<file path="src/rtl/calendar_date_counter.sv">
// -----------------------------------------------------------------------------
// calendar_date_counter
//
// Day/month/year calendar counter with a running day-of-year index. The
// registered `year` output feeds an external divisible-by-4 leap detector whose
// result comes back on `leap4` and sets February's length when the date
// advances. Loads carry their own leap check, derived from `load_year`.
//
// Optional build macro:
//   LEAP_CENTURY_EN - Gregorian century correction. Years divisible by 100
//                     but not by 400 are not leap. The mod-100/400 test is
//                     computed internally from `year` (advance) and from
//                     `load_year` (load).
//
// Ports:
//   clock       in   system clock, all state updates on the rising edge
//   reset       in   synchronous, active-high reset (highest priority)
//   tick        in   advance the date by one day
//   load        in   load load_year/load_month/load_day (wins over tick)
//   load_year   in   [YEAR_W-1:0] year to load
//   load_month  in   [3:0] month to load, 1..12
//   load_day    in   [4:0] day to load, 1..31
//   leap4       in   1 = current `year` is divisible by 4
//   year        out  [YEAR_W-1:0] current year
//   month       out  [3:0] current month, 1..12
//   day         out  [4:0] current day of month, 1..31
//   doy         out  [8:0] day of year, 1..366
//   new_year    out  one-cycle pulse after a Dec 31 -> Jan 1 rollover
//   year_wrap   out  one-cycle pulse after year rolls from max to 0
//   load_err    out  one-cycle pulse after a rejected load
// -----------------------------------------------------------------------------
module calendar_date_counter #(
   parameter int YEAR_W     = 11,
   parameter int START_YEAR = 2000
) (
   input  logic              clock,
   input  logic              reset,
   input  logic              tick,
   input  logic              load,
   input  logic [YEAR_W-1:0] load_year,
   input  logic [3:0]        load_month,
   input  logic [4:0]        load_day,
   input  logic              leap4,
   output logic [YEAR_W-1:0] year,
   output logic [3:0]        month,
   output logic [4:0]        day,
   output logic [8:0]        doy,
   output logic              new_year,
   output logic              year_wrap,
   output logic              load_err
);

   // Days in month m; only meaningful for m in 1..12.
   function automatic logic [4:0] month_len(input logic [3:0] m, input logic leap);
      case (m)
         4'd2:                       month_len = leap ? 5'd29 : 5'd28;
         4'd4, 4'd6, 4'd9, 4'd11:    month_len = 5'd30;
         default:                    month_len = 5'd31;
      endcase
   endfunction

   // Days in a non-leap year preceding the first of month m.
   function automatic logic [8:0] days_before(input logic [3:0] m);
      case (m)
         4'd2:    days_before = 9'd31;
         4'd3:    days_before = 9'd59;
         4'd4:    days_before = 9'd90;
         4'd5:    days_before = 9'd120;
         4'd6:    days_before = 9'd151;
         4'd7:    days_before = 9'd181;
         4'd8:    days_before = 9'd212;
         4'd9:    days_before = 9'd243;
         4'd10:   days_before = 9'd273;
         4'd11:   days_before = 9'd304;
         4'd12:   days_before = 9'd334;
         default: days_before = 9'd0;
      endcase
   endfunction

   logic       adv_leap;   // leap flag for the currently registered year
   logic       ld_leap;    // leap flag for the year being loaded
   logic [4:0] cur_len;
   logic [4:0] ld_len;
   logic       ld_ok;
   logic [8:0] ld_doy;

`ifdef LEAP_CENTURY_EN
   // Divisible-by-400 is always leap; other multiples of 100 never are;
   // everything else falls back to the divisible-by-4 answer.
   function automatic logic century_leap(input logic [YEAR_W-1:0] y, input logic by4);
      int unsigned yi;
      yi = 32'(y);
      if (yi % 400 == 0)
         century_leap = 1'b1;
      else if (yi % 100 == 0)
         century_leap = 1'b0;
      else
         century_leap = by4;
   endfunction

   assign adv_leap = century_leap(year, leap4);
   assign ld_leap  = century_leap(load_year, load_year[1:0] == 2'b00);
`else
   assign adv_leap = leap4;
   assign ld_leap  = (load_year[1:0] == 2'b00);
`endif

   assign cur_len = month_len(month, adv_leap);
   assign ld_len  = month_len(load_month, ld_leap);

   assign ld_ok = (load_month >= 4'd1) && (load_month <= 4'd12) &&
                  (load_day   >= 5'd1) && (load_day   <= ld_len);

   // The leap day only shifts doy for dates after February.
   assign ld_doy = days_before(load_month) + {4'd0, load_day} +
                   {8'd0, (ld_leap && (load_month > 4'd2))};

   // NOTE: sequential state uses non-blocking assignments so every register
   // samples the pre-edge values; blocking here would create order-dependent
   // behaviour between the fields.
   always_ff @(posedge clock) begin
      // Pulses default low and are raised only in the cycle that causes them.
      new_year  <= 1'b0;
      year_wrap <= 1'b0;
      load_err  <= 1'b0;

      if (reset) begin
         year  <= YEAR_W'(START_YEAR);
         month <= 4'd1;
         day   <= 5'd1;
         doy   <= 9'd1;
      end else if (load) begin
         // A load always consumes the cycle; a simultaneous tick is dropped
         // even when the load itself is rejected.
         if (ld_ok) begin
            year  <= load_year;
            month <= load_month;
            day   <= load_day;
            doy   <= ld_doy;
         end else begin
            load_err <= 1'b1;
         end
      end else if (tick) begin
         if (day < cur_len) begin
            day <= day + 5'd1;
            doy <= doy + 9'd1;
         end else if (month < 4'd12) begin
            month <= month + 4'd1;
            day   <= 5'd1;
            doy   <= doy + 9'd1;
         end else begin
            month    <= 4'd1;
            day      <= 5'd1;
            doy      <= 9'd1;
            year     <= year + 1'b1;
            new_year <= 1'b1;
            if (year == {YEAR_W{1'b1}})
               year_wrap <= 1'b1;
         end
      end
   end

endmodule

</file>
<file path="config.mk">
export PLATFORM = asap7
export DESIGN_NAME = calendar_date_counter
export DESIGN_NICKNAME = d
export VERILOG_FILES = /design/src/rtl/calendar_date_counter.sv
export SDC_FILE = /design/constraint.sdc
export NUM_CORES = 1
export LEC_CHECK = 0
export BUFFER_PORTS_ARGS = -buffer_cell BUFx4_ASAP7_75t_R
export CAP_MARGIN = 20
export CORE_UTILIZATION = 39
export CORNER = TC
export CTS_CLUSTER_DIAMETER = 25
export CTS_CLUSTER_SIZE = 14
export DETAILED_ROUTE_END_ITERATION = 8
export PLACE_DENSITY = 0.64
export SLEW_MARGIN = 5
export SYNTH_ARGS = -nofsm -noshare
export SYNTH_HDL_FRONTEND = slang
export SYNTH_SLANG_ARGS = --single-unit
</file>
<file path="constraint.sdc">
# times in ps, capacitances in fF
create_clock -name clock -period 890 [get_ports clock]
set_clock_uncertainty 10 [all_clocks]
set_input_delay 0 -clock clock [delete_from_list [all_inputs] [get_ports clock]]
set_output_delay 0 -clock clock [all_outputs]
set_load 2 [all_outputs]
</file>
==> results of run 1 <==
## layer usage
layer | part of all wire, % | vias to the layer above
M1 | - | 1428
M2 | 40 | 1957
M3 | 48 | 230
M4 | 9.4 | 40
M5 | 2.9 | 0
M6 | 0 | 0
M7 | 0 | -
## final timing paths
kind,from,end,slack [ps],cells after the start
worst max-delay path,month[0]$_SDFFE_PP1P_,year[1]$_SDFFE_PP0P_,547,8
worst min-delay path,load_year[6],year[6]$_SDFFE_PP1P_,3,4
worst max register to register,month[0]$_SDFFE_PP1P_,year[1]$_SDFFE_PP0P_,547,8
worst min register to register,year[10]$_SDFFE_PP1P_,year_wrap$_SDFF_PP0_,52,2
## cell usage after synthesis (9+ instances only)
master     n
AND4x1     9
DFFHQNx1  32
NOR2x1    14
OR2x2     14
BUFx2     13
OAI21x1   10
AO32x1     9
OA21x2    20
AND3x1    16
AO21x1    44
OR3x1     21
NAND2x1   31
OA211x2   15
INVx1     48
## registers in the layout, indices dropped and copies added (netlist names)
name       cells
day            5
doy            9
load_err       1
month          4
new_year       1
year          11
year_wrap      1
## where the power goes
part / internal [mW] / switching [mW] / total, mW
sequential: 0.0463 / 0.00399 / 0.0503
combinational: 0.0247 / 0.0232 / 0.0479
clock: 0.0102 / 0.0152 / 0.0255
## layout make-up
type                       count  area share [%]
multi-input combinational    267           56.45
sequential                    32           18.85
timing repair buffer          77           14.63
inverter                      49           4.358
tap                           74           4.358
clock buffer                   7           1.207
clock inverter                 1          0.1472
## worst register-to-register path: stages (launching register included)
cell and delay, ps:
DFFHQNx1 84, AND2x2 37, OA211x2 34, OA21x2 29, AND3x2 30, AO21x2 46, AO21x1 34, AOI21x1 12
BUFx2 21
## repair_timing
item | CTS | global route
endpoints found under the hold margin | 18 | 2
resized for setup | 0 | 0
hold buffers | 19 | 2
setup buffers | 0 | 0
## cells by family after synthesis
logic type               Yosys count  share of synthesized area [%]
AO/OA/AOI/OAI                    131                          35.24
XOR/XNOR                           7                          2.706
adder cells (fa/ha/maj)            3                          1.300
buffers and inverters             72                          10.15
flip-flops                        32                          22.49
AND/OR/NAND/NOR                  126                          28.11
==> flow_metrics.env, run 1 <==
export IMPL_finalPower_mw=0.1238
export IMPL_drc=0
export IMPL_final_cell_mix="56 x BUFx4, 48 x INVx1, 44 x AO21x1"
export IMPL_num_vias=3655
export IMPL_rsz0062_at_grt="no"
export IMPL_dpl_hpwl_um=707.7
export IMPL_timing_fmax_ghz=2.917
export IMPL_min_path_type="in2reg"
export IMPL_fin_ws_ps=547.2
export IMPL_max_clock_path_buffers=2
export IMPL_synth_top_area_cell="DFFHQNx1"
export IMPL_busiest_layer="M2"
export IMPL_slew_viol_final=0
export IMPL_path_cells="AND2x2 > OA211x2 > OA21x2 > AND3x2 > AO21x2 > AO21x1 > AOI21x1 > BUFx2"
export IMPL_hold_viol=0
export IMPL_start_util_pct=40.48
export IMPL_num_antenna_cells=0
export IMPL_cpLargestDelayFamily="compound AO/OA/AOI/OAI gates"
export IMPL_critical_path_class="reg2reg"
export IMPL_grtUsagem2_pct=18.40
export IMPL_vias_per_cell=7.209
export IMPL_synth_distinct_cells=41
export IMPL_grt_use_m3_pct=15.05
export IMPL_final_setup_viol_count=0
export IMPL_critical_path_peak_fanout=12
export IMPL_place_congestion=0.5393
export IMPL_synth_top_flop_cell="DFFHQNx1"
export IMPL_h_tree_depth=2
export IMPL_tightestPinTransition_ps=192.5
export IMPL_syn_to_final_growth_pct=19.32
export IMPL_timing_hold_ws_ps=3.308
export IMPL_ys_seq_area_share_pct=22.49
export IMPL_ios=57
export IMPL_first_pass_iters=4
export IMPL_preCtsSetupSlack_ps=507.7
export IMPL_final_antenna_net_count=0
export IMPL_multi_input_area_um2=27.95
export IMPL_dr_wl_m4_um=91
export IMPL_drive_gt1_share_pct=38.34
export IMPL_syn_nets=398
export IMPL_postPlaceCellArea_um2=47.31
export IMPL_grt_first_pass_wirelength_um=1548
export IMPL_outcome="finished clean"
export IMPL_nets=459
export IMPL_clkSlewWorstSetupHoldPaths_ps=33
export IMPL_final_util_pct=48.31
export IMPL_critPathSlowestCell="DFFHQNx1"
export IMPL_cts_tree="built"
export IMPL_fillers=559
export IMPL_clock_latency_ps=52
export IMPL_wl_per_cell_um=1.899
export IMPL_avgSynthCellArea_um2=0.1118
export IMPL_track_usage_pct=7.614
export IMPL_layout_commonest_cell="BUFx4"
export IMPL_die_w_um=12.31
export IMPL_final_instance_count_excl_fill=507
export IMPL_cap_violations=0
export IMPL_die_y_um=12.31
export IMPL_die_area_um2=151.6
export IMPL_fin_crit_ps=342.8
export IMPL_synthesis_area_um2=41.50
export IMPL_required_ps=924
export IMPL_synth_seq_cells=32
export IMPL_powerDensity_mw_per_mm2=2500
export IMPL_cts_buffers=5
export IMPL_synth_area_top_cells="DFFHQNx1 22%, AO21x1 9.3%, NAND2x1 6.5%"
export IMPL_vdd_ir_drop_max_v=0.0007804
export IMPL_crit_buf_inv=1
export IMPL_drtIter0Drc=124
export IMPL_ys_warn_count=1
export IMPL_m4_usage_pct=1.666
export IMPL_synth_async_sr_flop_share_pct=0
export IMPL_port_buffers=56
export IMPL_wl_m2_um=384
export IMPL_leakagePower_nw=43.32
export IMPL_seq_area_um2=9.331
export IMPL_cp_data_arrival_time_ps=377
export IMPL_drt_wl_total_um=963
export IMPL_slowest_delay_ps=84
export IMPL_cts_root_buf="BUFx2"
export IMPL_wl_m3_um=458
export IMPL_fp_row_count=37
export IMPL_finalCritPeriodShare_pct=38.52
export IMPL_stdcell_area_um2=49.51
export IMPL_dp_cells=478
export IMPL_relSlewSlack_pct=39.83
export IMPL_grt_pass1_vias=3388
export IMPL_cts_sinks=32
export IMPL_synth_cells=371
export IMPL_fin_tns_setup_ps=0
export IMPL_synth_top_area_share_pct=22.49
export IMPL_core_area_um2=102.5
export IMPL_critPathCaptureType="register"
export IMPL_grt_max_degree=42
export IMPL_start_kind="register"
export IMPL_grt_overflow=0
No activity file was read; power rests on OpenSTA's default activity.
==> inputs of run 2 (changes only) <==
Clock period 890 ps to 320 ps, I/O delays scaled along.
==> run 2 against run 1 <==
  * Global-route usage up 0.34 points
  * Register-to-register slack worse by 540 ps
  * Clock-buffer cell count unchanged
  * Largest power group is now combinational cells
==> flow_metrics.env, run 2 (same netlist as run 1, synthesis figures left out) <==
export IMPL_hold_path_startpoint="load_year[9]"
export IMPL_rrSetupSlack_ps=11
export IMPL_leakagePower_nw=49.54
export IMPL_first_pass_iters=3
export IMPL_endpoint="year[10]$_SDFFE_PP1P_"
export IMPL_grt_overflow=0
export IMPL_seq_area_um2=9.331
export IMPL_drc=0
export IMPL_num_vias=3775
export IMPL_wl_m3_um=456
export IMPL_rsz0062_at_grt="no"
export IMPL_multi_input_area_um2=28.27
export IMPL_largestRegisters="year x11, doy x9, day x5"
export IMPL_port_buffers=56
export IMPL_cts_root_buf="BUFx2"
export IMPL_hold_viol=0
export IMPL_start_kind="register"
export IMPL_place_congestion=0.5777
export IMPL_rr_startpoint="day[1]$_SDFFE_PP0P_"
export IMPL_clkSlewWorstSetupHoldPaths_ps=33
export IMPL_timing_fmax_ghz=3.232
export IMPL_cts_sinks=32
export IMPL_finalCritPeriodShare_pct=96.70
export IMPL_die_w_um=12.31
export IMPL_fillers=600
export IMPL_relSlewSlack_pct=60.77
export IMPL_wl_per_cell_um=1.808
export IMPL_critPathCaptureType="register"
export IMPL_final_antenna_net_count=0
export IMPL_final_cell_mix="56 x BUFx4, 48 x INVx1, 45 x AO21x1, 45 x BUFx3, 32 x DFFHQNx1"
export IMPL_dr_wl_m4_um=125
export IMPL_clock_latency_ps=54
export IMPL_final_setup_viol_count=0
export IMPL_vdd_ir_drop_max_v=0.002411
export IMPL_dpl_hpwl_um=774.2
export IMPL_drtIter0Drc=81
export IMPL_drive_gt1_share_pct=44.35
export IMPL_max_clock_path_buffers=2
export IMPL_min_path_type="in2reg"
export IMPL_drt_wl_total_um=998
export IMPL_cap_violations=0
export IMPL_track_usage_pct=7.954
export IMPL_r2r_cells=8
export IMPL_worstSetupStartpoint="day[1]$_SDFFE_PP0P_"
export IMPL_tightestPinTransition_ps=125.5
export IMPL_fin_crit_ps=309.4
export IMPL_powerDensity_mw_per_mm2=6768
export IMPL_num_antenna_cells=0
export IMPL_critical_path_peak_fanout=5
export IMPL_nets=504
export IMPL_fin_ws_ps=10.57
export IMPL_cts_buffers=5
export IMPL_core_area_um2=102.5
export IMPL_die_y_um=12.31
export IMPL_preCtsSetupSlack_ps=-22.16
export IMPL_critical_path_class="reg2reg"
export IMPL_h_tree_depth=2
export IMPL_grt_pass1_vias=3422
export IMPL_grt_max_degree=19
export IMPL_fp_row_count=37
export IMPL_ios=57
export IMPL_cp_data_arrival_time_ps=351
export IMPL_top_register="year"
export IMPL_start_util_pct=40.48
export IMPL_cts_tree="built"
export IMPL_r2r_end="year[10]$_SDFFE_PP1P_"
export IMPL_layout_commonest_cell="BUFx4"
export IMPL_slew_viol_final=0
export IMPL_largest_register_ffs=11
export IMPL_syn_to_final_growth_pct=29.76
export IMPL_die_area_um2=151.6
export IMPL_grt_first_pass_wirelength_um=1569
export IMPL_wl_m2_um=379
export IMPL_vias_per_cell=6.839
export IMPL_required_ps=361
export IMPL_final_util_pct=52.53
export IMPL_outcome="finished clean"
## run 2: worst min-delay path by stage
stage	to	cells past startpoint
finish	year[9]$_SDFFE_PP1P_	5
global route	year[9]$_SDFFE_PP1P_	5
CTS	year[7]$_SDFFE_PP1P_	4
detailed placement	year[2]$_SDFFE_PP0P_	2
global placement	year[2]$_SDFFE_PP0P_	2
floorplan	year[4]$_SDFFE_PP1P_	1
## run 2: cell type report
class | instances | share of cell area [%]
Clock buffer | 7 | 1.110
Clock inverter | 1 | 0.1354
Inverter | 49 | 4.008
Multi-Input combinational cell | 268 | 52.50
Sequential cell | 32 | 17.33
Tap cell | 74 | 4.008
Timing Repair Buffer | 121 | 20.90
## run 2: through the flow
stage                     hold slack, ps  std cells  setup TNS [ps]  power [mW]  cell area [um^2]
after floorplan                   -2.133        371          -59.12      0.2474             41.99
after detailed placement           24.56        522          -103.3      0.2908             51.35
after global routing               1.263        552               0      0.3762             53.84
after CTS                         0.3190        546               0      0.3629             53.19
final                              3.267        552               0      0.3644             53.84
after global placement             24.47        522          -75.84      0.2901             51.35
## run 2: power by group
part	internal, mW	switching, mW
Clock	0.0285	0.0445
Sequential	0.129	0.00739
Combinational	0.0832	0.0720
## run 2: routing by layer
metal	global-route usage, %	vias up	part of all wire [%]
M3	14.64	257	46
M6	0.1678	2	0
M1	-	1520	-
M4	2.010	41	13
M2	19.75	1953	38
M7	0.2308	-	0.20
M5	2.269	2	3.3
## run 2: timing repair
| item | 4_1_cts | 5_1_grt |
|---|---|---|
| gates resized for setup | 0 | 2 |
| endpoints found under the hold margin | 15 | 2 |
| hold buffers | 16 | 2 |
| endpoints found under the setup margin | 0 | 7 |
| setup buffers | 0 | 3 |
## run 2: critical path: stages (launching register included)
cell      delay (ps)
DFFHQNx1          76
NAND3x1           29
AND4x1            37
OA21x2            27
AND3x4            32
AOI21x1           20
BUFx3             28
AO21x1            23
AO21x2            24
==> inputs of run 3 (changes only) <==
Settings changed: CAP_MARGIN 20 to 5, GPL_TIMING_DRIVEN set to 0.
==> run 3 against run 2 <==
  * Maximum frequency decreased by 1.5%
  * Critical path type unchanged
  * Via count increased by 2.8%
  * Highest routed layer is now M5
  * Die area unchanged
  * Critical endpoint is now year[5]$_SDFFE_PP0P_
  * Total power increased by 0.44%
==> flow_metrics.env, run 3 (same netlist as run 1, synthesis figures left out) <==
export IMPL_drt_wl_total_um=1065
export IMPL_dpl_hpwl_um=795.5
export IMPL_ios=57
export IMPL_wl_m3_um=512
export IMPL_critical_path_peak_fanout=10
export IMPL_grt_overflow=0
export IMPL_top_register="year"
export IMPL_p_int_mw=0.2417
export IMPL_timing_hold_ws_ps=2.039
export IMPL_vdd_ir_drop_max_v=0.002288
export IMPL_critPathCaptureType="register"
export IMPL_grt_pass1_vias=3505
export IMPL_grt_first_pass_wirelength_um=1651
export IMPL_start_kind="register"
export IMPL_relSlewSlack_pct=79.38
export IMPL_swShare_pct=33.97
export IMPL_cts_root_buf="BUFx2"
export IMPL_h_tree_depth=2
export IMPL_fin_crit_ps=314.2
export IMPL_vias_per_cell=7.042
export IMPL_die_w_um=12.31
export IMPL_largestRegisters="year x11, doy x9, day x5"
export IMPL_fp_row_count=37
export IMPL_place_congestion=0.5674
export IMPL_slowest_delay_ps=73
export IMPL_finalCritPeriodShare_pct=98.18
export IMPL_clockPowerShare_pct=19.6
export IMPL_wl_m2_um=419
export IMPL_hold_viol=0
export IMPL_min_path_type="in2reg"
export IMPL_drtIter0Drc=113
export IMPL_highest_layer="M5"
export IMPL_num_vias=3880
export IMPL_final_setup_viol_count=0
export IMPL_timing_fmax_ghz=3.183
export IMPL_preCtsSetupSlack_ps=-60.76
export IMPL_final_cell_mix="53 x BUFx4, 47 x INVx1, 44 x AO21x1"
export IMPL_fin_ws_ps=5.838
export IMPL_cpLargestDelayFamily="simple AND/OR/NAND/NOR gates"
export IMPL_postPlaceCellArea_um2=49.56
export IMPL_largest_register_ffs=11
export IMPL_dr_wl_m4_um=99
export IMPL_p_seq_share_pct=37.5
export IMPL_stdcell_area_um2=54.08
export IMPL_track_usage_pct=8.494
export IMPL_drc=0
export IMPL_leakagePower_nw=50.23
export IMPL_cts_tree="built"
export IMPL_cts_buffers=5
export IMPL_cts_sinks=32
export IMPL_critical_path_class="reg2reg"
export IMPL_max_clock_path_buffers=2
export IMPL_nets=503
export IMPL_required_ps=352
export IMPL_crit_buf_inv=1
export IMPL_p_sw_mw=0.1243
export IMPL_cap_violations=0
export IMPL_pwr_share_comb_pct=42.9
export IMPL_die_y_um=12.31
export IMPL_num_antenna_cells=0
export IMPL_outcome="finished clean"
export IMPL_syn_to_final_growth_pct=30.32
export IMPL_rrSetupSlack_ps=6
export IMPL_first_pass_iters=5
export IMPL_layout_commonest_cell="BUFx4"
export IMPL_clock_latency_ps=54
export IMPL_tightestPinTransition_ps=65.97
export IMPL_clkSlewWorstSetupHoldPaths_ps=32
export IMPL_grt_max_degree=11
export IMPL_start_util_pct=40.48
export IMPL_path_cells="NAND3x1 > AND4x1 > OA21x2 > AND3x4 > AO21x2 > BUFx6f > AND2x2 > OA21x2"
export IMPL_critPathSlowestCell="DFFHQNx1"
export IMPL_cpMostUsedCell="OA21x2"
export IMPL_port_buffers=53
export IMPL_slew_viol_final=0
export IMPL_fillers=603
export IMPL_cp_data_arrival_time_ps=347
export IMPL_die_area_um2=151.6
export IMPL_powerDensity_mw_per_mm2=6769
export IMPL_final_antenna_net_count=0
export IMPL_drive_gt1_share_pct=44.65
export IMPL_wl_per_cell_um=1.933
export IMPL_core_area_um2=102.5
==> run 3: layout make-up <==
type                    count  area (um^2)  area share [%]
well taps                  74        2.158           3.990
inverters                  49        2.172           4.017
clock buffers               7       0.5978           1.105
clock inverters             1      0.07290          0.1348
repair buffers             98        9.040           16.72
flip-flops and latches     32        9.346           17.28
multi-input cells         267        28.12           52.01
plain buffers              23        2.566           4.745
==> run 3: repair_timing <==
| action | 4_1_cts | 5_1_grt |
|---|---|---|
| hold endpoints to repair | 16 | 1 |
| resized for setup | 2 | 4 |
| pin swaps | 2 | 6 |
| setup endpoints to repair | 12 | 10 |
| hold buffers | 24 | 1 |
| setup buffers | 7 | 13 |
==> run 3: metal layers <==
| layer | vias to the layer above | global-route usage [%] |
|---|---|---|
| M7 | - | 0 |
| M1 | 1516 | - |
| M3 | 250 | 17.04 |
| M2 | 2072 | 20.11 |
| M6 | 0 | 0 |
| M5 | 0 | 2.324 |
| M4 | 42 | 1.746 |
==> run 3: final timing paths <==
| path | start | end | cells past startpoint |
|---|---|---|---|
| worst max-delay path | day[1]$_SDFFE_PP0P_ | year[5]$_SDFFE_PP0P_ | 8 |
| worst min-delay path | load_year[9] | year[9]$_SDFFE_PP1P_ | 5 |
| worst max register to register | day[1]$_SDFFE_PP0P_ | year[5]$_SDFFE_PP0P_ | 8 |
| worst min register to register | year[10]$_SDFFE_PP1P_ | year_wrap$_SDFF_PP0_ | 2 |
==> run 3: worst min-delay path: stages <==
cell and delay [ps]:
BUFx4 22, INVx1 8, AO32x1 22, NAND2x1 8
AO21x2 23
==> run 3: power by group through the flow <==
| stage | sequential [mW] | clock, mW | combinational, mW |
|---|---|---|---|
| after floorplan | 0.142 | 0 | 0.105 |
| after CTS | 0.138 | 0.0731 | 0.150 |
| after detailed placement | 0.143 | 0 | 0.140 |
| after global placement | 0.143 | 0 | 0.140 |
| after global routing | 0.138 | 0.0771 | 0.163 |
| final | 0.137 | 0.0717 | 0.157 |
==> run 3: per-stage QoR <==
| stage | std cells | TNS [ps] | util (%) | power (mW) |
|---|---|---|---|---|
| 5_1_grt | 551 | -1.219 | 52.76 | 0.3785 |
| 2_1_floorplan | 371 | -59.12 | - | 0.2474 |
| 4_1_cts | 537 | -1.631 | 51.48 | 0.3614 |
| 3_5_place_dp | 498 | -398.5 | 48.35 | 0.2839 |
| 3_3_place_gp | 498 | -380.1 | 48.35 | 0.2833 |
| 6_report | 551 | 0 | 52.76 | 0.3660 |
